Note: the PDK is modified. The flow below ran on ASAP7 with modified .lib files, in which the cells' delays, pin capacitances and power were randomly rescaled. The results are therefore not those of the original ASAP7. The other PDK files (.lef, .gds, wire RC) are unchanged.

### config.mk
export PLATFORM = asap7
export DESIGN_NAME = grey_clk_div_flat
export DESIGN_NICKNAME = d
export VERILOG_FILES = /design/src/rtl/grey_clk_div_pkg.sv /design/src/rtl/grey_clk_div_if.sv /design/src/rtl/grey_clk_div_step.sv /design/src/rtl/grey_clk_div.sv /design/src/flat_wrapper.sv
export SDC_FILE = /design/constraint.sdc
export NUM_CORES = 1
export LEC_CHECK = 0
export BUFFER_PORTS_ARGS = -buffer_cell BUFx3_ASAP7_75t_R
export CAP_MARGIN = 20
export CORE_ASPECT_RATIO = 1.1
export CORE_MARGIN = 1
export CORE_UTILIZATION = 56
export CORNER = TC
export DETAILED_ROUTE_END_ITERATION = 10
export PLACE_DENSITY = 0.8
export SLEW_MARGIN = 20
export SYNTH_ARGS = -nofsm -noshare
export SYNTH_HDL_FRONTEND = slang
export SYNTH_SLANG_ARGS = --single-unit
export TC_NLDM_LIB_FILES = /design/modified/asap7sc7p5t_AO_RVT_TT_nldm_211120.lib /design/modified/asap7sc7p5t_INVBUF_RVT_TT_nldm_220122.lib /design/modified/asap7sc7p5t_OA_RVT_TT_nldm_211120.lib /design/modified/asap7sc7p5t_SIMPLE_RVT_TT_nldm_211120.lib /design/modified/asap7sc7p5t_SEQ_RVT_TT_nldm_220123.lib
### constraint.sdc
# times in ps, capacitances in fF
create_clock -name clk -period 180 [get_ports clk]
set_input_delay 36 -clock clk [delete_from_list [all_inputs] [get_ports clk]]
set_output_delay 36 -clock clk [all_outputs]
set_load 2 [all_outputs]
### src/rtl/grey_clk_div_pkg.sv
`default_nettype none
// ============================================================================
// Module      : grey_clk_div_pkg
// Description : Shared constants and Gray-code helpers for the grey_clk_div
//               programmable clock-enable divider.
//               - bin2grey    : binary to Gray (x ^ (x >> 1))
//               - grey2bin    : Gray to binary (prefix XOR from the MSB down)
//               - f_grey_next : Gray successor/predecessor within w bits
//               The functions work on a fixed c_FN_W-bit container, so any
//               GREY_W up to c_FN_W can use them after a size cast.
// Revision    : 1.0 - initial release
// ============================================================================
package grey_clk_div_pkg;

    // Below two bits a Gray code is just a binary toggle.
    localparam int c_GREY_W_MIN = 2;
    localparam int c_FN_W       = 32;

    function automatic logic [c_FN_W-1:0] bin2grey(input logic [c_FN_W-1:0] x);
        return x ^ (x >> 1);
    endfunction

    function automatic logic [c_FN_W-1:0] grey2bin(input logic [c_FN_W-1:0] g);
        logic [c_FN_W-1:0] b;
        b[c_FN_W-1] = g[c_FN_W-1];
        for (int i = c_FN_W - 2; i >= 0; i--) begin
            b[i] = b[i+1] ^ g[i];
        end
        return b;
    endfunction

    // Next Gray code (up=1) or previous one (up=0), wrapping modulo 2^w.
    function automatic logic [c_FN_W-1:0] f_grey_next(input logic [c_FN_W-1:0] g,
                                                      input logic              up,
                                                      input int                w);
        logic [c_FN_W-1:0] mask;
        logic [c_FN_W-1:0] b;
        mask = (w >= c_FN_W) ? '1 : ((32'd1 << w) - 32'd1);
        b    = grey2bin(g & mask);
        b    = up ? (b + 32'd1) : (b - 32'd1);
        return bin2grey(b & mask);
    endfunction

endpackage : grey_clk_div_pkg
`default_nettype wire

### src/rtl/grey_clk_div_if.sv
`default_nettype none
// ============================================================================
// Module      : grey_clk_div_if
// Description : Control/status bundle of grey_clk_div.
//               Inputs to the divider : en, div_ld, div_val, dir, clr
//               Outputs of the divider: tick, grey, wrap
//               (+ bin when GREY_CLK_DIV_BIN_OUT_EN is defined)
//               master = the controlling side, slave = the divider.
// Revision    : 1.0 - initial release
// ============================================================================
interface grey_clk_div_if #(
    parameter int DIV_W  = 8,
    parameter int GREY_W = 6
) ();

    logic              en;
    logic              div_ld;
    logic [DIV_W-1:0]  div_val;
    logic              dir;
    logic              clr;
    logic              tick;
    logic [GREY_W-1:0] grey;
    logic              wrap;
`ifdef GREY_CLK_DIV_BIN_OUT_EN
    logic [GREY_W-1:0] bin;
`endif

    modport master (
        output en, div_ld, div_val, dir, clr,
`ifdef GREY_CLK_DIV_BIN_OUT_EN
        input  bin,
`endif
        input  tick, grey, wrap
    );

    modport slave (
        input  en, div_ld, div_val, dir, clr,
`ifdef GREY_CLK_DIV_BIN_OUT_EN
        output bin,
`endif
        output tick, grey, wrap
    );

endinterface : grey_clk_div_if
`default_nettype wire

### src/rtl/grey_clk_div_step.sv
`default_nettype none
// ============================================================================
// Module      : grey_step_ctr
// Description : GREY_W-bit up/down Gray register.
//               clk, rst (sync, active-low), i_step (advance one code),
//               i_dir (1 = up), i_clr (sync clear, beats i_step),
//               o_grey (registered code), o_wrap (one-cycle wrap pulse),
//               o_bin (registered binary, only with GREY_CLK_DIV_BIN_OUT_EN).
// Revision    : 1.0 - initial release
// ============================================================================
module grey_step_ctr
    import grey_clk_div_pkg::*;
#(
    parameter int GREY_W = 6
) (
    input  wire logic              clk,
    input  wire logic              rst,
    input  wire logic              i_step,
    input  wire logic              i_dir,
    input  wire logic              i_clr,
`ifdef GREY_CLK_DIV_BIN_OUT_EN
    output logic [GREY_W-1:0]      o_bin,
`endif
    output logic [GREY_W-1:0]      o_grey,
    output logic                   o_wrap
);

    // Gray image of the all-ones binary value: only the MSB set. Wrap can
    // therefore be detected from the Gray register alone, no binary copy.
    localparam logic [GREY_W-1:0] c_GREY_TOP = {1'b1, {(GREY_W-1){1'b0}}};

    logic [GREY_W-1:0] r_grey;
    logic              r_wrap;
    logic              w_wrap_next;

    assign w_wrap_next = i_dir ? (r_grey == c_GREY_TOP) : (r_grey == '0);

    always_ff @(posedge clk) begin
        if (!rst) begin
            r_grey <= '0;
            r_wrap <= 1'b0;
        end else if (i_clr) begin
            r_grey <= '0;
            r_wrap <= 1'b0;
        end else if (i_step) begin
            r_grey <= GREY_W'(f_grey_next(c_FN_W'(r_grey), i_dir, GREY_W));
            r_wrap <= w_wrap_next;
        end else begin
            r_wrap <= 1'b0;
        end
    end

    assign o_grey = r_grey;
    assign o_wrap = r_wrap;

`ifdef GREY_CLK_DIV_BIN_OUT_EN
    // Binary shadow stepped in lock-step with r_grey, so it always equals
    // grey2bin(r_grey) without a combinational prefix-XOR chain on the output.
    logic [GREY_W-1:0] r_bin;

    always_ff @(posedge clk) begin
        if (!rst) begin
            r_bin <= '0;
        end else if (i_clr) begin
            r_bin <= '0;
        end else if (i_step) begin
            r_bin <= i_dir ? (r_bin + 1'b1) : (r_bin - 1'b1);
        end
    end

    assign o_bin = r_bin;
`endif

endmodule : grey_step_ctr
`default_nettype wire

### src/rtl/grey_clk_div.sv
`default_nettype none
// ============================================================================
// Module      : grey_clk_div
// Description : Programmable clock-enable divider driving an up/down Gray
//               counter. A binary prescaler emits a one-cycle tick every
//               (div_reg+1) enabled cycles; each tick steps the Gray code.
//               clk  : sole clock
//               rst  : synchronous, active-low reset
//               bus  : grey_clk_div_if.slave (en, div_ld, div_val, dir, clr
//                      in; tick, grey, wrap out)
//               Optional macro GREY_CLK_DIV_BIN_OUT_EN adds bus.bin, the
//               registered binary count.
//               Priority after reset: clr, then div_ld, then en.
// Revision    : 1.0 - initial release
// ============================================================================
module grey_clk_div
    import grey_clk_div_pkg::*;
#(
    parameter int DIV_W   = 8,
    parameter int GREY_W  = 6,
    parameter int DIV_RST = 15
) (
    input  wire logic       clk,
    input  wire logic       rst,
    grey_clk_div_if.slave   bus
);

    localparam logic [DIV_W-1:0] c_DIV_RST = DIV_W'(DIV_RST);

    generate
        if (GREY_W < c_GREY_W_MIN || GREY_W > c_FN_W) begin : g_bad_grey_w
            $error("grey_clk_div: GREY_W out of range");
        end
        if (DIV_W < 31 && (DIV_RST < 0 || DIV_RST >= (1 << DIV_W))) begin : g_bad_div_rst
            $error("grey_clk_div: DIV_RST does not fit in DIV_W bits");
        end
    endgenerate

    logic [DIV_W-1:0]  r_presc;
    logic [DIV_W-1:0]  r_div_reg;
    logic              r_tick;
    logic              w_step;
    logic [GREY_W-1:0] w_grey;
    logic              w_wrap;

    // Prescaler and divisor register. clr and div_ld both restart the
    // prescaler and kill a pending terminal count; only div_ld touches
    // the divisor, so a clr+div_ld pair still loads the new ratio.
    always_ff @(posedge clk) begin
        if (!rst) begin
            r_presc   <= '0;
            r_div_reg <= c_DIV_RST;
            r_tick    <= 1'b0;
        end else begin
            if (bus.div_ld) begin
                r_div_reg <= bus.div_val;
            end
            if (bus.clr || bus.div_ld) begin
                r_presc <= '0;
                r_tick  <= 1'b0;
            end else if (bus.en) begin
                if (r_presc == r_div_reg) begin
                    r_presc <= '0;
                    r_tick  <= 1'b1;
                end else begin
                    r_presc <= r_presc + 1'b1;
                    r_tick  <= 1'b0;
                end
            end else begin
                r_tick <= 1'b0;
            end
        end
    end

    // The Gray counter consumes the registered tick, so grey moves one
    // cycle after tick is seen high. A clear in that cycle wins.
    assign w_step = r_tick & ~bus.clr;

    grey_step_ctr #(
        .GREY_W (GREY_W)
    ) u_step_ctr (
        .clk    (clk),
        .rst    (rst),
        .i_step (w_step),
        .i_dir  (bus.dir),
        .i_clr  (bus.clr),
`ifdef GREY_CLK_DIV_BIN_OUT_EN
        .o_bin  (bus.bin),
`endif
        .o_grey (w_grey),
        .o_wrap (w_wrap)
    );

    assign bus.tick = r_tick;
    assign bus.grey = w_grey;
    assign bus.wrap = w_wrap;

endmodule : grey_clk_div
`default_nettype wire

### src/flat_wrapper.sv
// flat-port wrapper written by rule: the top's interface ports become plain ports
module grey_clk_div_flat import grey_clk_div_pkg::*;
#(
    parameter int DIV_W   = 8,
    parameter int GREY_W  = 6,
    parameter int DIV_RST = 15
)
  (clk, rst, bus_en, bus_div_ld, bus_div_val, bus_dir, bus_clr, bus_tick, bus_grey, bus_wrap);
  grey_clk_div_if #(.DIV_W(DIV_W), .GREY_W(GREY_W)) bus_i ();
  input  wire logic clk;
  input  wire logic rst;
  input wire logic [$bits(bus_i.en)-1:0] bus_en;
  input wire logic [$bits(bus_i.div_ld)-1:0] bus_div_ld;
  input wire logic [$bits(bus_i.div_val)-1:0] bus_div_val;
  input wire logic [$bits(bus_i.dir)-1:0] bus_dir;
  input wire logic [$bits(bus_i.clr)-1:0] bus_clr;
  output wire logic [$bits(bus_i.tick)-1:0] bus_tick;
  output wire logic [$bits(bus_i.grey)-1:0] bus_grey;
  output wire logic [$bits(bus_i.wrap)-1:0] bus_wrap;
  assign bus_i.en = bus_en;
  assign bus_i.div_ld = bus_div_ld;
  assign bus_i.div_val = bus_div_val;
  assign bus_i.dir = bus_dir;
  assign bus_i.clr = bus_clr;
  assign bus_tick = bus_i.tick;
  assign bus_grey = bus_i.grey;
  assign bus_wrap = bus_i.wrap;
  grey_clk_div #(.DIV_W(DIV_W), .GREY_W(GREY_W), .DIV_RST(DIV_RST)) u_core (.clk(clk), .rst(rst), .bus(bus_i));
endmodule
### asap7_excerpts/config.mk
# From asap7/config.mk (excerpt)
# The design's config.mk overrides what is set with ?=.
export DONT_USE_CELLS          = *x1p*_ASAP7* *xp*_ASAP7*
export DONT_USE_CELLS          += SDF* ICG*
export MIN_ROUTING_LAYER       ?= M2
export MIN_CLK_ROUTING_LAYER   ?= M4
export MAX_ROUTING_LAYER       ?= M7
### asap7_excerpts/tech.lef
# From asap7/lef/asap7_tech_1x_201209.lef (excerpt)
LAYER M2
  TYPE ROUTING ;
  DIRECTION HORIZONTAL ;
  WIDTH 0.018 ;
  PITCH 0.045 0.036 ;
END M2
LAYER M3
  TYPE ROUTING ;
  DIRECTION VERTICAL ;
  PITCH 0.036 ;
  WIDTH 0.018 ;
END M3
LAYER M4
  TYPE ROUTING ;
  DIRECTION HORIZONTAL ;
  PITCH 0.048 ;
  WIDTH 0.024 ;
END M4
LAYER M5
  TYPE ROUTING ;
  DIRECTION VERTICAL ;
  PITCH 0.048 ;
  WIDTH 0.024 ;
END M5
LAYER M6
  TYPE ROUTING ;
  DIRECTION HORIZONTAL ;
  PITCH 0.064 ;
  WIDTH 0.032 ;
END M6
LAYER M7
  TYPE ROUTING ;
  DIRECTION VERTICAL ;
  PITCH 0.064 ;
  WIDTH 0.032 ;
  TYPE ROUTING ;
  DIRECTION VERTICAL ;
END M7
# From asap7/lef/asap7sc7p5t_28_R_1x_220121a.lef (excerpt)
SITE asap7sc7p5t
  CLASS CORE ;
  SIZE 0.054 BY 0.270 ;
END asap7sc7p5t
### asap7_excerpts/setRC.tcl
# From asap7/setRC.tcl (excerpt)
# Resistance in kohm and capacitance in fF, per um of wire. Final timing uses extracted values instead.
set_layer_rc -layer M2 -resistance 4.62311E-02 -capacitance 1.84542E-01
set_layer_rc -layer M3 -resistance 3.63251E-02 -capacitance 1.53955E-01
set_layer_rc -layer M4 -resistance 2.03083E-02 -capacitance 1.89434E-01
set_layer_rc -layer M5 -resistance 1.93005E-02 -capacitance 1.71593E-01
set_layer_rc -layer M6 -resistance 1.18619E-02 -capacitance 1.76146E-01
set_layer_rc -layer M7 -resistance 1.25311E-02 -capacitance 1.47030E-01
set_wire_rc -signal -resistance 3.23151E-02 -capacitance 1.73323E-01
set_wire_rc -clock -resistance 5.13971E-02 -capacitance 1.44549E-01
### asap7_excerpts/modified/cells.lib
/* modified .lib: these are not the original PDK's values */
/* Excerpt of the modified library that the flow read. It holds, for a selection of cell families,
   the type with the most instances after synthesis (run 1). It also covers part of the worst setup
   path after synthesis (run 1). Delay tables are given for some arcs of that path, cut to the rows
   and columns near its slews and loads. Where several tables fit an arc's edges, the slowest sets
   its delay; tables that set no delay on this path are left out. Further tables are examples, with
   their first few index points only. Units and nominal conditions, the same in each file, are given
   once. Everything else is left out. */
/* /design/modified/asap7sc7p5t_AO_RVT_TT_nldm_211120.lib (modified) */
library (asap7sc7p5t_AO_RVT_TT_nldm_211120) {
  delay_model : table_lookup;
  capacitive_load_unit (1,ff);
  leakage_power_unit : "1pW";
  time_unit : "1ps";
  voltage_unit : "1V";
  nom_voltage : 0.7;
  lu_table_template (delay_template_7x7_x1) {
    variable_1 : input_net_transition;
    variable_2 : total_output_net_capacitance;
  }
  cell (AO21x1_ASAP7_75t_R) {
    area : 0.08748;
    leakage_power () {
      value : 291.199;
    }
    pin (Y) {
      direction : output;
      function : "(A1 * A2) + (B)";
      timing () {
        related_pin : "A1";
        timing_sense : positive_unate;
        timing_type : combinational;
        cell_rise (delay_template_7x7_x1) {
          index_1 ("5, 10");
          index_2 ("0.72, 1.44, 2.88");
          values ( \
            "14.4725, 17.3131, 22.4747", \
            "15.4342, 18.2734, 23.4303" \
          );
        }
      }
    }
    pin (A1) {
      direction : input;
      capacitance : 0.511543;
    }
    pin (A2) {
      direction : input;
      capacitance : 0.524418;
    }
    pin (B) {
      direction : input;
      capacitance : 0.525078;
    }
  }
}
/* /design/modified/asap7sc7p5t_INVBUF_RVT_TT_nldm_220122.lib (modified) */
library (asap7sc7p5t_INVBUF_RVT_TT_nldm_211120) {
  lu_table_template (delay_template_7x7_x1) {
    variable_1 : input_net_transition;
    variable_2 : total_output_net_capacitance;
  }
  cell (BUFx6f_ASAP7_75t_R) {
    area : 0.1458;
    leakage_power () {
      value : 789.895;
    }
    pin (Y) {
      direction : output;
      function : "A";
      timing () {
        related_pin : "A";
        timing_sense : positive_unate;
        timing_type : combinational;
        cell_fall (delay_template_7x7_x1) {
          index_1 ("10, 20, 40");
          index_2 ("2.88, 5.76");
          values ( \
            "14.8561, 16.7464", \
            "17.8587, 19.7223", \
            "22.9099, 24.8659" \
          );
        }
      }
    }
    pin (A) {
      direction : input;
      capacitance : 1.14273;
    }
  }
  cell (INVx1_ASAP7_75t_R) {
    area : 0.04374;
    leakage_power () {
      value : 115.619;
    }
    pin (Y) {
      direction : output;
      function : "!A";
      timing () {
        related_pin : "A";
        timing_sense : negative_unate;
        timing_type : combinational;
        cell_rise (delay_template_7x7_x1) {
          index_1 ("5, 10");
          index_2 ("0.72, 1.44, 2.88");
          values ( \
            "4.90408, 6.98729, 11.0586", \
            "6.17655, 8.24729, 12.2922" \
          );
        }
      }
    }
    pin (A) {
      direction : input;
      capacitance : 0.675722;
    }
  }
}
/* /design/modified/asap7sc7p5t_OA_RVT_TT_nldm_211120.lib (modified) */
library (asap7sc7p5t_OA_RVT_TT_nldm_211120) {
  lu_table_template (delay_template_7x7_x1) {
    variable_1 : input_net_transition;
    variable_2 : total_output_net_capacitance;
  }
  cell (OA211x2_ASAP7_75t_R) {
    area : 0.11664;
    leakage_power () {
      value : 361.257;
    }
    pin (Y) {
      direction : output;
      function : "(A1 * B * C) + (A2 * B * C)";
      timing () {
        related_pin : "A1";
        timing_sense : positive_unate;
        timing_type : combinational;
        cell_rise (delay_template_7x7_x1) {
          index_1 ("5, 10");
          index_2 ("1.44, 2.88");
          values ( \
            "16.1505, 18.7208", \
            "17.0155, 19.589" \
          );
        }
      }
    }
    pin (A1) {
      direction : input;
      capacitance : 0.639401;
    }
    pin (A2) {
      direction : input;
      capacitance : 0.677149;
    }
    pin (B) {
      direction : input;
      capacitance : 0.515894;
    }
    pin (C) {
      direction : input;
      capacitance : 0.529835;
    }
  }
}
/* /design/modified/asap7sc7p5t_SIMPLE_RVT_TT_nldm_211120.lib (modified) */
library (asap7sc7p5t_SIMPLE_RVT_TT_nldm_211120) {
  lu_table_template (delay_template_7x7_x1) {
    variable_1 : input_net_transition;
    variable_2 : total_output_net_capacitance;
  }
  power_lut_template (power_template_7x7_x1) {
    variable_1 : input_transition_time;
    variable_2 : total_output_net_capacitance;
  }
  cell (AND2x4_ASAP7_75t_R) {
    area : 0.1458;
    pin (Y) {
      direction : output;
      function : "(A * B)";
      timing () {
        related_pin : "B";
        timing_sense : positive_unate;
        timing_type : combinational;
        cell_rise (delay_template_7x7_x1) {
          index_1 ("10, 20");
          index_2 ("2.88, 5.76");
          values ( \
            "16.1431, 19.0073", \
            "18.7017, 21.5586" \
          );
        }
      }
    }
    pin (A) {
      direction : input;
      capacitance : 1.4524;
    }
    pin (B) {
      direction : input;
      capacitance : 1.40071;
    }
  }
  cell (AND3x1_ASAP7_75t_R) {
    area : 0.08748;
    leakage_power () {
      value : 218.649;
    }
    pin (Y) {
      direction : output;
      function : "(A * B * C)";
    }
    pin (A) {
      direction : input;
      capacitance : 0.837452;
    }
    pin (B) {
      direction : input;
      capacitance : 0.785281;
    }
    pin (C) {
      direction : input;
      capacitance : 0.784252;
    }
  }
  cell (NAND2x1_ASAP7_75t_R) {
    area : 0.08748;
    leakage_power () {
      value : 135.941;
    }
    pin (Y) {
      direction : output;
      function : "(!A) + (!B)";
      timing () {
        related_pin : "A";
        timing_sense : negative_unate;
        timing_type : combinational;
        cell_rise (delay_template_7x7_x1) {
          index_1 ("5, 10");
          index_2 ("0.72, 1.44, 2.88");
          values ( \
            "8.09414, 10.4062, 14.9158", \
            "9.43215, 11.8201, 16.3146" \
          );
        }
      }
      internal_power () {
        related_pin : "B";
        rise_power (power_template_7x7_x1) {
          index_1 ("5, 10, 20");
          index_2 ("0.72, 1.44");
          values ( \
            "0.319927, 0.332653", \
            "0.307341, 0.317312", \
            "0.29489, 0.302476" \
          );
        }
      }
    }
    pin (A) {
      direction : input;
      capacitance : 1.14861;
    }
    pin (B) {
      direction : input;
      capacitance : 1.14878;
    }
  }
  cell (NOR2x1_ASAP7_75t_R) {
    area : 0.08748;
    leakage_power () {
      value : 221.57;
    }
    pin (Y) {
      direction : output;
      function : "(!A * !B)";
      timing () {
        related_pin : "A";
        timing_sense : negative_unate;
        timing_type : combinational;
        cell_rise (delay_template_7x7_x1) {
          index_1 ("5, 10");
          index_2 ("0.72, 1.44");
          values ( \
            "8.16661, 10.6354", \
            "9.48967, 11.9779" \
          );
        }
      }
    }
    pin (A) {
      direction : input;
      capacitance : 1.05143;
    }
    pin (B) {
      direction : input;
      capacitance : 1.06804;
    }
  }
  cell (OR2x2_ASAP7_75t_R) {
    area : 0.08748;
    leakage_power () {
      value : 270.335;
    }
    pin (Y) {
      direction : output;
      function : "(A) + (B)";
    }
    pin (A) {
      direction : input;
      capacitance : 0.673934;
    }
    pin (B) {
      direction : input;
      capacitance : 0.692616;
    }
  }
  cell (OR4x1_ASAP7_75t_R) {
    area : 0.10206;
    pin (Y) {
      direction : output;
      function : "(A) + (B) + (C) + (D)";
      timing () {
        related_pin : "D";
        timing_sense : positive_unate;
        timing_type : combinational;
        cell_fall (delay_template_7x7_x1) {
          index_1 ("20, 40, 80");
          index_2 ("0.72, 1.44, 2.88");
          values ( \
            "26.8933, 29.6671, 34.1532", \
            "29.2136, 31.9793, 36.4427", \
            "32.5436, 35.3957, 40.0361" \
          );
        }
      }
    }
    pin (A) {
      direction : input;
      capacitance : 0.792913;
    }
    pin (B) {
      direction : input;
      capacitance : 0.733967;
    }
    pin (C) {
      direction : input;
      capacitance : 0.728543;
    }
    pin (D) {
      direction : input;
      capacitance : 0.754419;
    }
  }
  cell (OR5x1_ASAP7_75t_R) {
    area : 0.11664;
    pin (Y) {
      direction : output;
      function : "(A) + (B) + (C) + (D) + (E)";
      timing () {
        related_pin : "D";
        timing_sense : positive_unate;
        timing_type : combinational;
        cell_fall (delay_template_7x7_x1) {
          index_1 ("5, 10, 20");
          index_2 ("2.88, 5.76");
          values ( \
            "38.4169, 46.4813", \
            "39.184, 47.2596", \
            "40.563, 48.6265" \
          );
        }
      }
    }
    pin (A) {
      direction : input;
      capacitance : 0.687159;
    }
    pin (B) {
      direction : input;
      capacitance : 0.624657;
    }
    pin (C) {
      direction : input;
      capacitance : 0.622448;
    }
    pin (D) {
      direction : input;
      capacitance : 0.623286;
    }
    pin (E) {
      direction : input;
      capacitance : 0.672906;
    }
  }
  cell (XNOR2x2_ASAP7_75t_R) {
    area : 0.16038;
    leakage_power () {
      value : 586.612;
    }
    pin (Y) {
      direction : output;
      function : "(A * B) + (!A * !B)";
      internal_power () {
        related_pin : "B";
        when : "!A";
        rise_power (power_template_7x7_x1) {
          index_1 ("5, 10");
          index_2 ("1.44, 2.88, 5.76");
          values ( \
            "0.612114, 0.621911, 0.631539", \
            "0.607165, 0.616556, 0.625831" \
          );
        }
      }
    }
    pin (A) {
      direction : input;
      capacitance : 1.12828;
    }
    pin (B) {
      direction : input;
      capacitance : 1.0908;
    }
  }
  cell (XOR2x2_ASAP7_75t_R) {
    area : 0.16038;
    pin (Y) {
      direction : output;
      function : "(A * !B) + (!A * B)";
      timing () {
        related_pin : "B";
        timing_sense : negative_unate;
        timing_type : combinational;
        when : "A";
        cell_rise (delay_template_7x7_x1) {
          index_1 ("5, 10, 20, 40");
          index_2 ("1.44, 2.88");
          values ( \
            "26.0276, 29.0598", \
            "27.4199, 30.4524", \
            "30.1915, 33.2236", \
            "34.8926, 37.9773" \
          );
        }
      }
    }
    pin (A) {
      direction : input;
      capacitance : 1.06817;
    }
    pin (B) {
      direction : input;
      capacitance : 1.12756;
    }
  }
}
/* /design/modified/asap7sc7p5t_SEQ_RVT_TT_nldm_220123.lib (modified) */
library (asap7sc7p5t_SEQ_RVT_TT_nldm_220123) {
  lu_table_template (delay_template_7x7) {
    variable_1 : input_net_transition;
    variable_2 : total_output_net_capacitance;
  }
  power_lut_template (passive_power_template_7x1) {
    variable_1 : input_transition_time;
  }
  cell (DFFHQNx1_ASAP7_75t_R) {
    area : 0.2916;
    leakage_power () {
      value : 590.424;
    }
    pin (QN) {
      direction : output;
      function : "IQN";
      timing () {
        related_pin : "CLK";
        timing_sense : non_unate;
        timing_type : rising_edge;
        cell_fall (delay_template_7x7) {
          index_1 ("5, 10");
          index_2 ("0.72, 1.44, 2.88");
          values ( \
            "28.5998, 31.8963, 37.1353", \
            "29.6952, 32.9909, 38.2304" \
          );
        }
      }
    }
    pin (CLK) {
      direction : input;
      capacitance : 0.59342;
      internal_power () {
        when : "(!D * !QN)";
        fall_power (passive_power_template_7x1) {
          index_1 ("5, 10, 20");
          values ( \
            "0.77468, 0.770047, 0.762083" \
          );
        }
      }
    }
    pin (D) {
      direction : input;
      capacitance : 0.698528;
    }
    ff (IQN,IQNN) {
      clocked_on : "CLK";
      next_state : "!D";
    }
  }
}
# results with the modified .lib
Word level (Yosys, flattened, before mapping)
Cells that the tools add are included.

word-level totals
  word-level logic and storage cells = 31
  flip-flop bits (word level) = 24
  output and inout bits = 8

cells by class
  mux-type cells = 4
  reduce and logical (&&, ||, !) cells = 6
  $add $sub $neg = 3
  bitwise operators = 11
  equality and inequality tests = 2

operators with widths
  cell                                              number
  adder 8 x 1 -> 8 bit, second input constant       1
  equality test 8 bit                               1
  two-way mux 8 bit                                 1
  adder 6 x 1 -> 6 bit, second input constant       1
  equality test 6 bit, second input constant        1
  zero test 6 bit                                   1
  two-way mux 6 bit                                 1
  OR reduction 3 bit                                2
  subtractor 6 x 1 -> 6 bit, second input constant  1
  XOR 6 x 5 -> 6 bit                                1
  XOR 1 bit                                         5
  inverter 1 bit                                    4
  OR reduction 2 bit                                2
  two-way mux 1 bit                                 2
  bitwise AND 1 bit                                 1
  logical OR 1 bit                                  1

Logic depth before layout (Yosys ltp)
Gate-level depths: netlist (run 1).

  word-level depth = 8
  mapped depth = 6
  mapped depth without buffers = 5

Hierarchy
From an unflattened synthesis (run 1), not the netlist that was laid out.

second synthesis, totals
  cell total of the unflattened synthesis = 159
  area, all modules = 21.170 um2

by module, submodules not included
  module         area each (um2)  cells each  times used
  grey_clk_div   12.174           87          1
  grey_step_ctr  8.996            72          1

Worst setup path after synthesis (run 1)
OpenSTA, ideal clock, no wires.

  kind = reg2reg
  start point = reg u_core.r_presc[0]
  end point = reg u_core.r_presc[7]
  path slack = 8.3 ps
  cell stages (with the launch flop) = 6
  clock period less this slack = 171.7 ps
  path buffers = 1
  arrival time = 163.7 ps
  cells stage by stage = DFFHQNx1 -> BUFx6f -> OR5x1 -> OR4x1 -> XOR2x2 -> AND2x4

on the way
  longest elaborated chain between the ends = 2

ends and longest elaborated chain
  what                                                         line                                    RTL
  start, declared                                              grey_clk_div.sv:39                      logic [DIV_W-1:0] r_presc;
  start signal, assigned                                       grey_clk_div.sv:66                      r_presc <= r_presc + 1'b1;
  adder 8 x 1 -> 8 bit or equality test 8 bit (tied branches)  grey_clk_div.sv:66, grey_clk_div.sv:62
  two-way mux 8 bit (*)                                        grey_clk_div.sv:62                      if (r_presc == r_div_reg) begin

Mark *: on every way between the ends. The rest lies on a longest branch, timed or not.
A chain may end at the register's enable or synchronous reset.

Worst setup path after layout (run 1)
  start point = reg u_core.u_step_ctr.r_grey[1], in the netlist u_core.u_step_ctr.o_grey[1]
  end point = out bus_grey[1]

RTL lines
  what                    line                     RTL
  start, declared         grey_clk_div_step.sv:32  logic [GREY_W-1:0] r_grey;
  start signal, assigned  grey_clk_div_step.sv:46  r_grey <= GREY_W'(f_grey_next(c_FN_W'(r_grey), i_dir, GREY_W));
  end, declared           flat_wrapper.sv:18       output wire logic [$bits(bus_i.grey)-1:0] bus_grey;

No word-level cell between the ends.

Cells and area after synthesis (run 1), for the excerpt's cell types
instances and area
  cell                           number  area of all instances (um2)
  DFFHQNx1                       24      6.998
  NAND2x1                        15      1.312
  INVx1                          12      0.525
  XNOR2x2                        11      1.764
  AND3x1                         10      0.875
  OA211x2                        8       0.933
  AO21x1                         5       0.437
  NOR2x1                         5       0.437
  OR2x2                          5       0.437
  XOR2x2                         4       0.642
  BUFx6f                         3       0.437
  OR4x1                          3       0.306
  AND2x4                         1       0.146
  OR5x1                          1       0.117
  types not in the excerpt (15)  27      2.945
  all cells                      134     18.312

Worst setup path after synthesis (run 1), arc by arc
OpenSTA, ideal clock, no wires.

launch
  kind = reg2reg
  launch clock arrival = 0.0 ps

arc by arc
  cell      timing arc  edge in and out  input transition (ps)  load capacitance (fF)  cell delay (ps)
  DFFHQNx1  CLK -> QN   rise -> fall     0.0                    1.14                   29.4
  BUFx6f    A -> Y      fall -> fall     14.1                   4.69                   17.3
  OR5x1     D -> Y      fall -> fall     8.5                    4.10                   42.4
  OR4x1     D -> Y      fall -> fall     26.8                   1.89                   31.8
  XOR2x2    B -> Y      fall -> rise     15.1                   1.40                   28.8
  AND2x4    B -> Y      rise -> rise     10.0                   0.70                   14.0

at the end point
  arrival time = 163.7 ps
  data required time = 171.9 ps
  path slack = 8.3 ps

# results with the modified .lib
==> results of run 1 <==
[synthesized netlist by cell type, drive strengths merged]
library cell,number,area [um^2]
OAI21,3,0.350
OA211,8,0.933
AND4,3,0.321
BUF,5,0.598
AND3,10,0.875
NOR2,6,0.583
OR4,4,0.423
DFFHQN,24,7.00
AOI21,1,0.117
AND5,1,0.117
NAND2,15,1.31
OR5,1,0.117
OA21,2,0.204
XOR2,5,0.816
XNOR2,13,2.11
INV,12,0.525
OR3,5,0.452
AND2,6,0.583
AO21,5,0.437
OR2,5,0.437
[power groups by stage]
stage          Combinational [mW]  Clock (mW)  Sequential [mW]
3_5_place_dp               0.0454           0            0.229
3_3_place_gp               0.0449           0            0.229
2_1_floorplan              0.0303           0            0.228
6_report                   0.0455       0.122            0.219
5_1_grt                    0.0469       0.126            0.220
4_1_cts                    0.0456       0.122            0.219
[critical path, stage by stage, from the launching register on]
cell and delay (ps):
DFFHQNx1 43, BUFx3 22, INVx1 12, BUFx3 18
[per-layer routing]
metal  up-vias  part of all wire (%)  global-route usage, %  wire length (um)
M4          11                   6.6                   2.42                19
M1         506                     -                      -                 -
M3          45                    49                   11.9               141
M6           0                     0                      0                 0
M2         651                    41                   12.7               116
M5           0                   2.8                   1.98                 8
M7           -                     0                      0                 0
[per-stage QoR]
stage	worst slack (ps)	std cells	util (%)
global placement	10.3	201	70.6
finish	5.46	209	73.2
detailed placement	8.89	201	70.6
floorplan	8.27	134	-
CTS	2.93	205	72.0
global route	2.64	209	73.2
[cell families (layout without fill, tap and decap cells)]
group	count (synthesis)	count (layout)	share of synthesized area, %
buf+inv	17	50	6.13
flops	24	24	38.2
simple gates	56	56	28.5
xor+xnor	18	18	16.0
compound gates	19	19	11.1
[cells in the final DEF (no fill, tap or decap), types with 2 or more instances in the layout]
master,synthesis,routed
OA211x2,8,8
XOR2x2,4,4
AO21x1,5,5
BUFx2,1,3
OA21x2,2,2
AND2x2,5,5
INVx1,12,12
BUFx3,1,33
AND4x1,2,2
AND3x1,10,10
NOR2x1,5,5
NAND2x1,15,15
OAI21x1,3,3
DFFHQNx1,24,23
OR3x1,4,4
XNOR2x2,11,11
OR2x2,5,5
OR4x1,3,3
XNOR2x1,2,2
[worst min-delay path by stage]
| stage | end | depth (start not counted) |
|---|---|---|
| after floorplan | u_core.u_step_ctr.o_wrap$_SDFF_PP0_ | 1 |
| after global placement | u_core.r_div_reg[3]$_SDFFE_PN1P_ | 2 |
| after detailed placement | u_core.r_div_reg[3]$_SDFFE_PN1P_ | 2 |
| after CTS | u_core.r_div_reg[5]$_SDFFE_PN0P_ | 2 |
| after global routing | u_core.r_div_reg[5]$_SDFFE_PN0P_ | 2 |
| final | u_core.r_div_reg[5]$_SDFFE_PN0P_ | 2 |
[what timing repair did]
item,4_1_cts,5_1_grt
setup buffers,0,4
resized for setup,1,0
pin swaps,0,0
setup endpoints to repair,1,1
[cell type report]
class | instances | share of cell area, %
Clock buffer | 4 | 1.89
Timing Repair Buffer | 34 | 13.5
Sequential cell | 24 | 31.3
Multi-Input combinational cell | 93 | 45.5
Inverter | 12 | 2.34
Tap cell | 42 | 5.47
==> qor.txt, run 1 <==
SYNTHESIS
---------------------------------------------------------------------------------
Area of the mapped netlist .........................................    18.3 um^2
Post-Syn Instances .................................................          134
Synthesis Warnings .................................................            1
Synthesized flop and latch total ...................................           24
Unique masters post-synth ..........................................           29
Syn Nets ...........................................................          148
Per-instance average area after synthesis ..........................   0.137 um^2
Fraction of the yosys area taken by sequential cells ...............        38.2%

STA
---------------------------------------------------------------------------------
Total setup violations reported at the end of the flow .............            0
Setup TNS Final ....................................................         0 ps
RSZ-0062 raised after global routing ...............................        false
Transition time of the tightest slew-check pin .....................      59.8 ps
Max Clock Freq .....................................................     5730 MHz
Final cycle utilization of the critical path .......................        97.0%
Setup skew after layout ............................................      4.29 ps
Number of pins exceeding their max-slew limit in the final report ..            0
Final hold slack ...................................................      9.32 ps
Relative slew slack ................................................        81.3%
Min Tclk post-route ................................................       175 ps
Number of endpoints with negative hold slack in the final report ...            0

CTS
---------------------------------------------------------------------------------
Quantity of hold-fixing buffers added after cts ....................            0
Library cell used as clock root buffer .............................        BUFx2
Level count of the clock H-tree ....................................            1
TritonCTS clock tree ...............................................         done
Clock insertion delay at the later pin of the skew report ..........        43 ps
Buffer levels on the longest clock path ............................            2
Clock slew seen by the registers of the worst setup and hold paths .        40 ps
Clock sink count ...................................................           24
TritonCTS buffer count .............................................            3

ROUTE
---------------------------------------------------------------------------------
Routed wire length .................................................       286 um
Number of detailed-routing iterations run before antenna repair ....            2
Antenna violation net count after detailed routing .................            0
Vias ...............................................................         1213
Starting DRC count in detailed routing .............................           10
DR DRC count .......................................................            0
Vias per cell ......................................................         5.80
DR WL/cell .........................................................      1.37 um

CRITICAL PATH
---------------------------------------------------------------------------------
Critical path endpoint category .................................... primary output
Capture instance of the worst register-to-register path ............ u_core.u_step_ctr.o_grey[0]$_SDFFE_PP0P_
Worst EP required ..................................................       144 ps
Worst Setup EP .....................................................  bus_grey[1]
Crit Path Class ....................................................      reg2out
Worst r2r src ...................................................... u_core.u_step_ctr.o_grey[5]$_SDFFE_PP0P_
Critical path launch point ......................................... u_core.u_step_ctr.o_grey[1]$_SDFFE_PP0P_
Biggest fanout along the worst timing path .........................            5
Crit path launch type ..............................................     register
Number of cells traversed by the worst register-to-register path ...            5
Worst reg-to-reg setup slack .......................................        10 ps
Data arrival time of the worst path ................................       139 ps

PLACEMENT
---------------------------------------------------------------------------------
Number of buffers inserted by port buffering .......................           21
Area post-placement ................................................    21.6 um^2
Post-DP HPWL .......................................................       228 um
Placer's final routability congestion estimate .....................        0.503

LAYOUT
---------------------------------------------------------------------------------
Area growth from synthesis to layout ...............................        22.4%
Final instance area ................................................    22.4 um^2
Final-layout fill cell count .......................................          161
Layout cell share with drive strength beyond 1 .....................        47.3%
Diode insertion count for antenna repair ...........................            0
Layout net count ...................................................          182
Area of the multi-input gates ......................................    10.2 um^2
Sequential cell area ...............................................    7.01 um^2

PWR
---------------------------------------------------------------------------------
Switching Power ....................................................    0.0750 mW
LEAKAGE ............................................................      48.7 nW
Relative contribution of combinational cells to total power ........        11.8%
P per Cell Area .................................................... 17300 nW/um^2
Fraction of power consumed by the clock network ....................        31.5%
Switching Share ....................................................        19.4%
Maximum resistive drop on vdd ......................................      12.9 mV
Internal Dissipation ...............................................     0.312 mW
Share of total power in sequential cells ...........................        56.7%
Design Power .......................................................     0.387 mW

MIN PATH
---------------------------------------------------------------------------------
Beginning of the worst hold path ................................... bus_div_val[5]
Min-delay worst type ...............................................       in2reg

FLOORPLAN
---------------------------------------------------------------------------------
Ports placed on the boundary .......................................           22
Die Area ...........................................................    59.6 um^2
Floorplan die width ................................................      7.45 um
Initial core utilization ...........................................        59.8%
Core Region ........................................................    30.6 um^2
Number of placement rows ...........................................           21
Die height .........................................................      8.00 um

STATUS
---------------------------------------------------------------------------------
Outcome ............................................................ complete, no violations

GLOBAL ROUTING
---------------------------------------------------------------------------------
Largest net degree at the start of global routing ..................           14
Residual overflow from global routing ..............................            0
Overall global routing resource usage ..............................        5.96%
Global-route wire length before repair .............................       480 um
Number of global-route vias before repair ..........................         1204

FLOW RUN
---------------------------------------------------------------------------------
Max-capacitance violation count ....................................            0

Note: power is estimated with default switching activity, not from simulation.
==> inputs of run 2 (changes only) <==
--- a/config.mk
+++ b/config.mk
@@ -8,11 +8,12 @@
 export BUFFER_PORTS_ARGS = -buffer_cell BUFx3_ASAP7_75t_R
 export CAP_MARGIN = 20
 export CORE_ASPECT_RATIO = 1.1
-export CORE_MARGIN = 1
+export CORE_MARGIN = 2
 export CORE_UTILIZATION = 56
 export CORNER = TC
 export DETAILED_ROUTE_END_ITERATION = 10
 export PLACE_DENSITY = 0.8
+export REMOVE_ABC_BUFFERS = 1
 export SLEW_MARGIN = 20
 export SYNTH_ARGS = -nofsm -noshare
 export SYNTH_HDL_FRONTEND = slang
# results with the modified .lib
==> run 2 against run 1 <==
Clock power about the same. Via count increased by 0.16%. Combinational power about the same. Count of clock-buffer cells in the layout unchanged. Setup slack improved by 2.4 ps. Non-clock buffer count unchanged. Register-to-register slack got worse by 2 ps. Die area increased by 59%.
==> qor.txt, run 2 (synthesis results as in run 1) <==
CRITICAL PATH
-------------------------------------------------------------------------------------
Worst r2r src .......................................................... u_core.r_presc[2]$_SDFFE_PP0P_   was u_core.u_step_ctr.o_grey[5]$_SDFFE_PP0P_
Data arrival time of the worst path ....................................       210 ps   was 139 ps
Worst EP required ......................................................       218 ps   was 144 ps
Critical path endpoint category ........................................     register   was primary output
Critical path launch point ............................................. u_core.r_presc[2]$_SDFFE_PP0P_   was u_core.u_step_ctr.o_grey[1]$_SDFFE_PP0P_
Delay of the slowest critical-path stage ...............................        49 ps   was 43 ps
Sequence of cells on the critical path ................................. XNOR2x2 > OA211x2 > AND4x2 > NOR2x2 > AND3x1   was BUFx3 > INVx1 > BUFx3
Crit Path Class ........................................................      reg2reg   was reg2out
Critical path's slowest cell ...........................................     DFFHQNx1   unchanged
Biggest fanout along the worst timing path .............................            8   was 5
Crit path launch type ..................................................     register   unchanged

GLOBAL ROUTING
-------------------------------------------------------------------------------------
Residual overflow from global routing ..................................            0   unchanged
Global-route wire length before repair .................................       501 um   was 480 um
Number of global-route vias before repair ..............................         1171   was 1204
Overall global routing resource usage ..................................        4.00%   was 5.96%
Largest net degree at the start of global routing ......................           15   was 14

CTS
-------------------------------------------------------------------------------------
Clock sink count .......................................................           24   unchanged
Level count of the clock H-tree ........................................            1   unchanged
Quantity of hold-fixing buffers added after cts ........................            0   unchanged
Buffer levels on the longest clock path ................................            2   unchanged
TritonCTS buffer count .................................................            3   unchanged
Clock slew seen by the registers of the worst setup and hold paths .....        39 ps   was 40 ps
TritonCTS clock tree ...................................................         done   unchanged
Clock insertion delay at the later pin of the skew report ..............        43 ps   about the same
Library cell used as clock root buffer .................................        BUFx2   unchanged

FLOORPLAN
-------------------------------------------------------------------------------------
Floorplan die width ....................................................      9.45 um   was 7.45 um
Ports placed on the boundary ...........................................           22   unchanged
Initial core utilization ...............................................        59.8%   unchanged
Die height .............................................................      10.0 um   was 8.00 um
Number of placement rows ...............................................           21   unchanged
Core Region ............................................................    30.6 um^2   unchanged
Die Area ...............................................................    94.5 um^2   was 59.6 um^2

PWR
-------------------------------------------------------------------------------------
LEAKAGE ................................................................      48.7 nW   unchanged
Maximum resistive drop on vdd ..........................................      10.2 mV   was 12.9 mV
P per Cell Area ........................................................ 17200 nW/um^2   was 17300 nW/um^2

MIN PATH
-------------------------------------------------------------------------------------
Beginning of the worst hold path ....................................... bus_div_val[5]   unchanged
Min-delay worst type ...................................................       in2reg   unchanged

PLACEMENT
-------------------------------------------------------------------------------------
Post-DP HPWL ...........................................................       245 um   was 228 um
Placer's final routability congestion estimate .........................        0.529   was 0.503
Cell Count Post-Placement ..............................................          201   unchanged
Number of buffers inserted by port buffering ...........................           21   unchanged

STA
-------------------------------------------------------------------------------------
Final hold slack .......................................................      9.70 ps   was 9.32 ps
Number of endpoints with negative hold slack in the final report .......            0   unchanged
Setup skew after layout ................................................      4.02 ps   was 4.29 ps
Total setup violations reported at the end of the flow .................            0   unchanged
Max Clock Freq .........................................................     5810 MHz   was 5730 MHz
Relative slew slack ....................................................        70.9%   was 81.3%
Final cycle utilization of the critical path ...........................        95.6%   was 97.0%
RSZ-0062 raised after global routing ...................................        false   unchanged
Min Tclk post-route ....................................................       172 ps   was 175 ps
Transition time of the tightest slew-check pin .........................      93.0 ps   was 59.8 ps
Setup TNS Final ........................................................         0 ps   unchanged
Number of pins exceeding their max-slew limit in the final report ......            0   unchanged

LAYOUT
-------------------------------------------------------------------------------------
Layout cell share with drive strength beyond 1 .........................        47.3%   unchanged
Non-filler instance count after layout .................................          209   unchanged
Most frequent standard cell in the layout excluding fill and tap cells .        BUFx3   unchanged
Area growth from synthesis to layout ...................................        22.4%   unchanged
Diode insertion count for antenna repair ...............................            0   unchanged
Commonest cells after routing, fill and taps aside ..................... 33 x BUFx3, 23 x DFFHQNx1, 15 x NAND2x1, 12 x INVx1, 11 x XNOR2x2   unchanged
Layout net count .......................................................          182   unchanged

ROUTE
-------------------------------------------------------------------------------------
Vias ...................................................................         1215   was 1213
Vias per cell ..........................................................         5.81   was 5.80
DR DRC count ...........................................................            0   unchanged
Starting DRC count in detailed routing .................................           15   was 10
Antenna violation net count after detailed routing .....................            0   unchanged
Number of detailed-routing iterations run before antenna repair ........            2   unchanged
Routed wire length .....................................................       304 um   was 286 um
DR WL/cell .............................................................      1.45 um   was 1.37 um

FLOW RUN
-------------------------------------------------------------------------------------
Max-capacitance violation count ........................................            0   unchanged

STATUS
-------------------------------------------------------------------------------------
Outcome ................................................................ complete, no violations   unchanged

run 2: routing by layer:
metal | up-vias | global-route usage (%) | part of all wire (%) | wire [um]
M7 | - | 0 | 0 | 0
M6 | 0 | 0 | 0 | 0
M5 | 0 | 1.65 | 3.6 | 11
M4 | 11 | 2.34 | 11 | 32
M3 | 49 | 7.43 | 46 | 140
M2 | 648 | 8.22 | 39 | 120
M1 | 507 | - | - | -
run 2: path summary, 6_finish.rpt:
check                                                         to  slack [ps]  depth (start not counted)
worst max-delay path              u_core.r_presc[6]$_SDFFE_PP0P_           8                          5
worst min-delay path            u_core.r_div_reg[5]$_SDFFE_PN0P_          10                          2
worst max register to register    u_core.r_presc[6]$_SDFFE_PP0P_           8                          5
worst min register to register    u_core.r_presc[3]$_SDFFE_PP0P_          48                          2
run 2: area by class of cell:
| class | count | area [um^2] |
|---|---|---|
| Multi-Input combinational cell | 93 | 10.2 |
| Fill cell | 175 | 8.21 |
| Sequential cell | 24 | 7.01 |
| Timing Repair Buffer | 34 | 3.03 |
| Tap cell | 42 | 1.22 |
| Inverter | 12 | 0.525 |
| Clock buffer | 4 | 0.423 |
run 2: what timing repair did:
item                       CTS  global route
gates resized for setup      1             0
setup buffers                0             4
setup endpoints to repair    1             2
run 2: critical path: cells and delay by family (launching register included):
kind,cells,cell delay (ps)
AO/OA/AOI/OAI,1,21
XOR/XNOR,1,32
AND/OR/NAND/NOR,3,63
flip-flops,1,49
run 2: metrics by stage:
stage	setup WS [ps]	instance area (um^2)	power (mW)	utilization (%)
floorplan	11.3	17.7	0.257	-
global placement	9.97	21.6	0.274	70.6
detailed placement	7.84	21.6	0.274	70.6
CTS	2.68	22.1	0.388	72.0
global route	3.10	22.4	0.394	73.2
finish	7.85	22.4	0.385	73.2
run 2: where the power goes:
part | internal, mW | leakage, nW | switching, mW | total (mW)
logic | 0.0297 | 33.9 | 0.0156 | 0.0453
registers | 0.216 | 13.7 | 0.00365 | 0.219
clock network | 0.0663 | 0.987 | 0.0545 | 0.121
==> inputs of run 3 (changes only) <==
--- a/config.mk
+++ b/config.mk
@@ -7,14 +7,16 @@
 export LEC_CHECK = 0
 export BUFFER_PORTS_ARGS = -buffer_cell BUFx3_ASAP7_75t_R
 export CAP_MARGIN = 20
+export CELL_PAD_IN_SITES_DETAIL_PLACEMENT = 1
+export CELL_PAD_IN_SITES_GLOBAL_PLACEMENT = 2
 export CORE_ASPECT_RATIO = 1.1
 export CORE_MARGIN = 2
-export CORE_UTILIZATION = 56
+export CORE_UTILIZATION = 37
 export CORNER = TC
 export DETAILED_ROUTE_END_ITERATION = 10
-export PLACE_DENSITY = 0.8
+export PLACE_DENSITY = 0.84
 export REMOVE_ABC_BUFFERS = 1
-export SLEW_MARGIN = 20
+export SLEW_MARGIN = 0
 export SYNTH_ARGS = -nofsm -noshare
 export SYNTH_HDL_FRONTEND = slang
 export SYNTH_SLANG_ARGS = --single-unit
# results with the modified .lib
==> run 3 against run 2 <==
Die area is 29% higher. Sequential power about the same. Fmax down 2.0%. Clock skew up 0.16 ps. Critical path type is now reg2out. Critical endpoint is now bus_grey[1]. Largest cell class unchanged. Largest power group unchanged. Highest routed layer unchanged.
==> qor.txt, run 3 (synthesis results as in run 1) <==
STA
-------------------------------------------------------------------------------------
RSZ-0062 raised after global routing ...................................        false   unchanged
Number of endpoints with negative hold slack in the final report .......            0   unchanged
Min Tclk post-route ....................................................       176 ps   was 172 ps
Total setup violations reported at the end of the flow .................            0   unchanged
Relative slew slack ....................................................        81.4%   was 70.9%
Setup TNS Final ........................................................         0 ps   unchanged
Max Clock Freq .........................................................     5700 MHz   was 5810 MHz
Transition time of the tightest slew-check pin .........................      59.6 ps   was 93.0 ps
Final hold slack .......................................................      8.05 ps   was 9.70 ps
Setup skew after layout ................................................      4.18 ps   was 4.02 ps
Number of pins exceeding their max-slew limit in the final report ......            0   unchanged
Final cycle utilization of the critical path ...........................        97.5%   was 95.6%

ROUTE
-------------------------------------------------------------------------------------
Vias per cell ..........................................................         5.60   was 5.81
Vias ...................................................................         1238   was 1215
Antenna violation net count after detailed routing .....................            0   unchanged
Starting DRC count in detailed routing .................................           12   was 15
Number of detailed-routing iterations run before antenna repair ........            2   unchanged
DR DRC count ...........................................................            0   unchanged
DR WL/cell .............................................................      1.59 um   was 1.45 um
Routed wire length .....................................................       351 um   was 304 um

FLOORPLAN
-------------------------------------------------------------------------------------
Floorplan die width ....................................................      10.7 um   was 9.45 um
Ports placed on the boundary ...........................................           22   unchanged
Initial core utilization ...............................................        39.3%   was 59.8%
Core Region ............................................................    46.6 um^2   was 30.6 um^2
Number of placement rows ...............................................           26   was 21
Die Area ...............................................................     122 um^2   was 94.5 um^2
Die height .............................................................      11.4 um   was 10.0 um

CRITICAL PATH
-------------------------------------------------------------------------------------
Crit Path Class ........................................................      reg2out   was reg2reg
Worst EP required ......................................................       144 ps   was 218 ps
Data arrival time of the worst path ....................................       140 ps   was 210 ps
Critical path endpoint category ........................................ primary output   was register
Biggest fanout along the worst timing path .............................            5   was 8
Crit path launch type ..................................................     register   unchanged

CTS
-------------------------------------------------------------------------------------
Library cell used as clock root buffer .................................        BUFx2   unchanged
Clock insertion delay at the later pin of the skew report ..............        44 ps   was 43 ps
TritonCTS clock tree ...................................................         done   unchanged
Quantity of hold-fixing buffers added after cts ........................            0   unchanged
Clock slew seen by the registers of the worst setup and hold paths .....        41 ps   was 39 ps
Clock sink count .......................................................           24   unchanged
Level count of the clock H-tree ........................................            1   unchanged
TritonCTS buffer count .................................................            3   unchanged
Buffer levels on the longest clock path ................................            2   unchanged

GLOBAL ROUTING
-------------------------------------------------------------------------------------
Largest net degree at the start of global routing ......................           14   was 15
Overall global routing resource usage ..................................        3.61%   was 4.00%
Global-route wire length before repair .................................       566 um   was 501 um
Residual overflow from global routing ..................................            0   unchanged
Number of global-route vias before repair ..............................         1281   was 1171

STATUS
-------------------------------------------------------------------------------------
Outcome ................................................................ complete, no violations   unchanged

LAYOUT
-------------------------------------------------------------------------------------
Layout net count .......................................................          184   was 182
Final cell utilization of the core .....................................        48.9%   was 73.2%
Area growth from synthesis to layout ...................................        24.6%   was 22.4%
Commonest cells after routing, fill and taps aside ..................... 36 x BUFx3, 23 x DFFHQNx1, 15 x NAND2x1, 12 x INVx1, 11 x XNOR2x2   was 33 x BUFx3, 23 x DFFHQNx1, 15 x NAND2x1, 12 x INVx1, 11 x XNOR2x2
Diode insertion count for antenna repair ...............................            0   unchanged
Layout cell share with drive strength beyond 1 .........................        47.9%   was 47.3%
Most frequent standard cell in the layout excluding fill and tap cells .        BUFx3   unchanged
Final instance area ....................................................    22.8 um^2   was 22.4 um^2

PWR
-------------------------------------------------------------------------------------
Relative contribution of combinational cells to total power ............        11.8%   about the same
Switching Share ........................................................        19.7%   was 19.1%
Internal Dissipation ...................................................     0.312 mW   about the same
Switching Power ........................................................    0.0767 mW   was 0.0738 mW
Maximum resistive drop on vdd ..........................................      3.99 mV   was 10.2 mV
LEAKAGE ................................................................      49.1 nW   was 48.7 nW
Share of total power in sequential cells ...............................        56.5%   was 56.9%
Fraction of power consumed by the clock network ........................        31.7%   was 31.3%
P per Cell Area ........................................................ 17000 nW/um^2   was 17200 nW/um^2

PLACEMENT
-------------------------------------------------------------------------------------
Placer's final routability congestion estimate .........................        0.500   was 0.529
Number of buffers inserted by port buffering ...........................           21   unchanged
Post-DP HPWL ...........................................................       288 um   was 245 um
Area post-placement ....................................................    22.1 um^2   was 21.6 um^2

MIN PATH
-------------------------------------------------------------------------------------
Min-delay worst type ...................................................       in2reg   unchanged

FLOW RUN
-------------------------------------------------------------------------------------
Max-capacitance violation count ........................................            0   unchanged

[run 3: changes by cell type in the layout (fill, tap and decap cells not counted)]
cell / before / now
BUFx3: 33 / 36
BUFx6f: 1 / 0
[run 3: metrics by stage]
| stage | std cells | power (mW) | worst slack (ps) |
|---|---|---|---|
| after floorplan | 129 | 0.257 | 11.3 |
| after CTS | 218 | 0.390 | 1.07 |
| final | 221 | 0.389 | 4.42 |
| after global routing | 221 | 0.395 | 0.439 |
| after detailed placement | 214 | 0.275 | 3.52 |
| after global placement | 214 | 0.275 | 6.36 |
[run 3: final timing paths]
kind | slack, ps | startpoint | depth (start not counted) | endpoint
hold / removal | 8 | bus_div_val[4] | 2 | u_core.r_div_reg[4]$_SDFFE_PN0P_
setup / recovery | 4 | u_core.u_step_ctr.o_grey[1]$_SDFFE_PP0P_ | 3 | bus_grey[1]
hold reg to reg | 48 | u_core.r_presc[3]$_SDFFE_PP0P_ | 2 | u_core.r_presc[3]$_SDFFE_PP0P_
setup reg to reg | 5 | u_core.r_presc[0]$_SDFFE_PP0P_ | 4 | u_core.r_presc[7]$_SDFFE_PP0P_
[run 3: layout make-up]
class	instances	area, um^2
well taps	52	1.52
multi-input cells	93	10.2
flip-flops and latches	24	7.01
repair buffers	36	3.15
fillers	322	23.8
inverters	12	0.525
clock buffers	4	0.423
[run 3: critical path, stage by stage (launching register included)]
cell and delay (ps):
DFFHQNx1 42, BUFx3 22, INVx1 12, BUFx3 18
[run 3: metal layers]
layer  up-vias  track usage, %  routed length [um]
M1         511               -                   -
M2         678            6.83                 134
M3          34            7.17                 170
M4          15            1.24                  17
M5           0            2.40                  28
M6           0               0                   0
M7           -               0                   0
[run 3: power by group through the flow]
| stage | clock network, mW | logic [mW] | registers [mW] |
|---|---|---|---|
| after global routing | 0.128 | 0.0476 | 0.220 |
| final | 0.123 | 0.0458 | 0.219 |
| after global placement | 0 | 0.0455 | 0.229 |
| after detailed placement | 0 | 0.0460 | 0.229 |
| after CTS | 0.125 | 0.0462 | 0.219 |
| after floorplan | 0 | 0.0287 | 0.229 |
[run 3: repair_timing]
item / 4_1_cts / 5_1_grt
setup endpoints to repair: 1 / 1
setup buffers: 0 / 3
gates resized for setup: 1 / 0
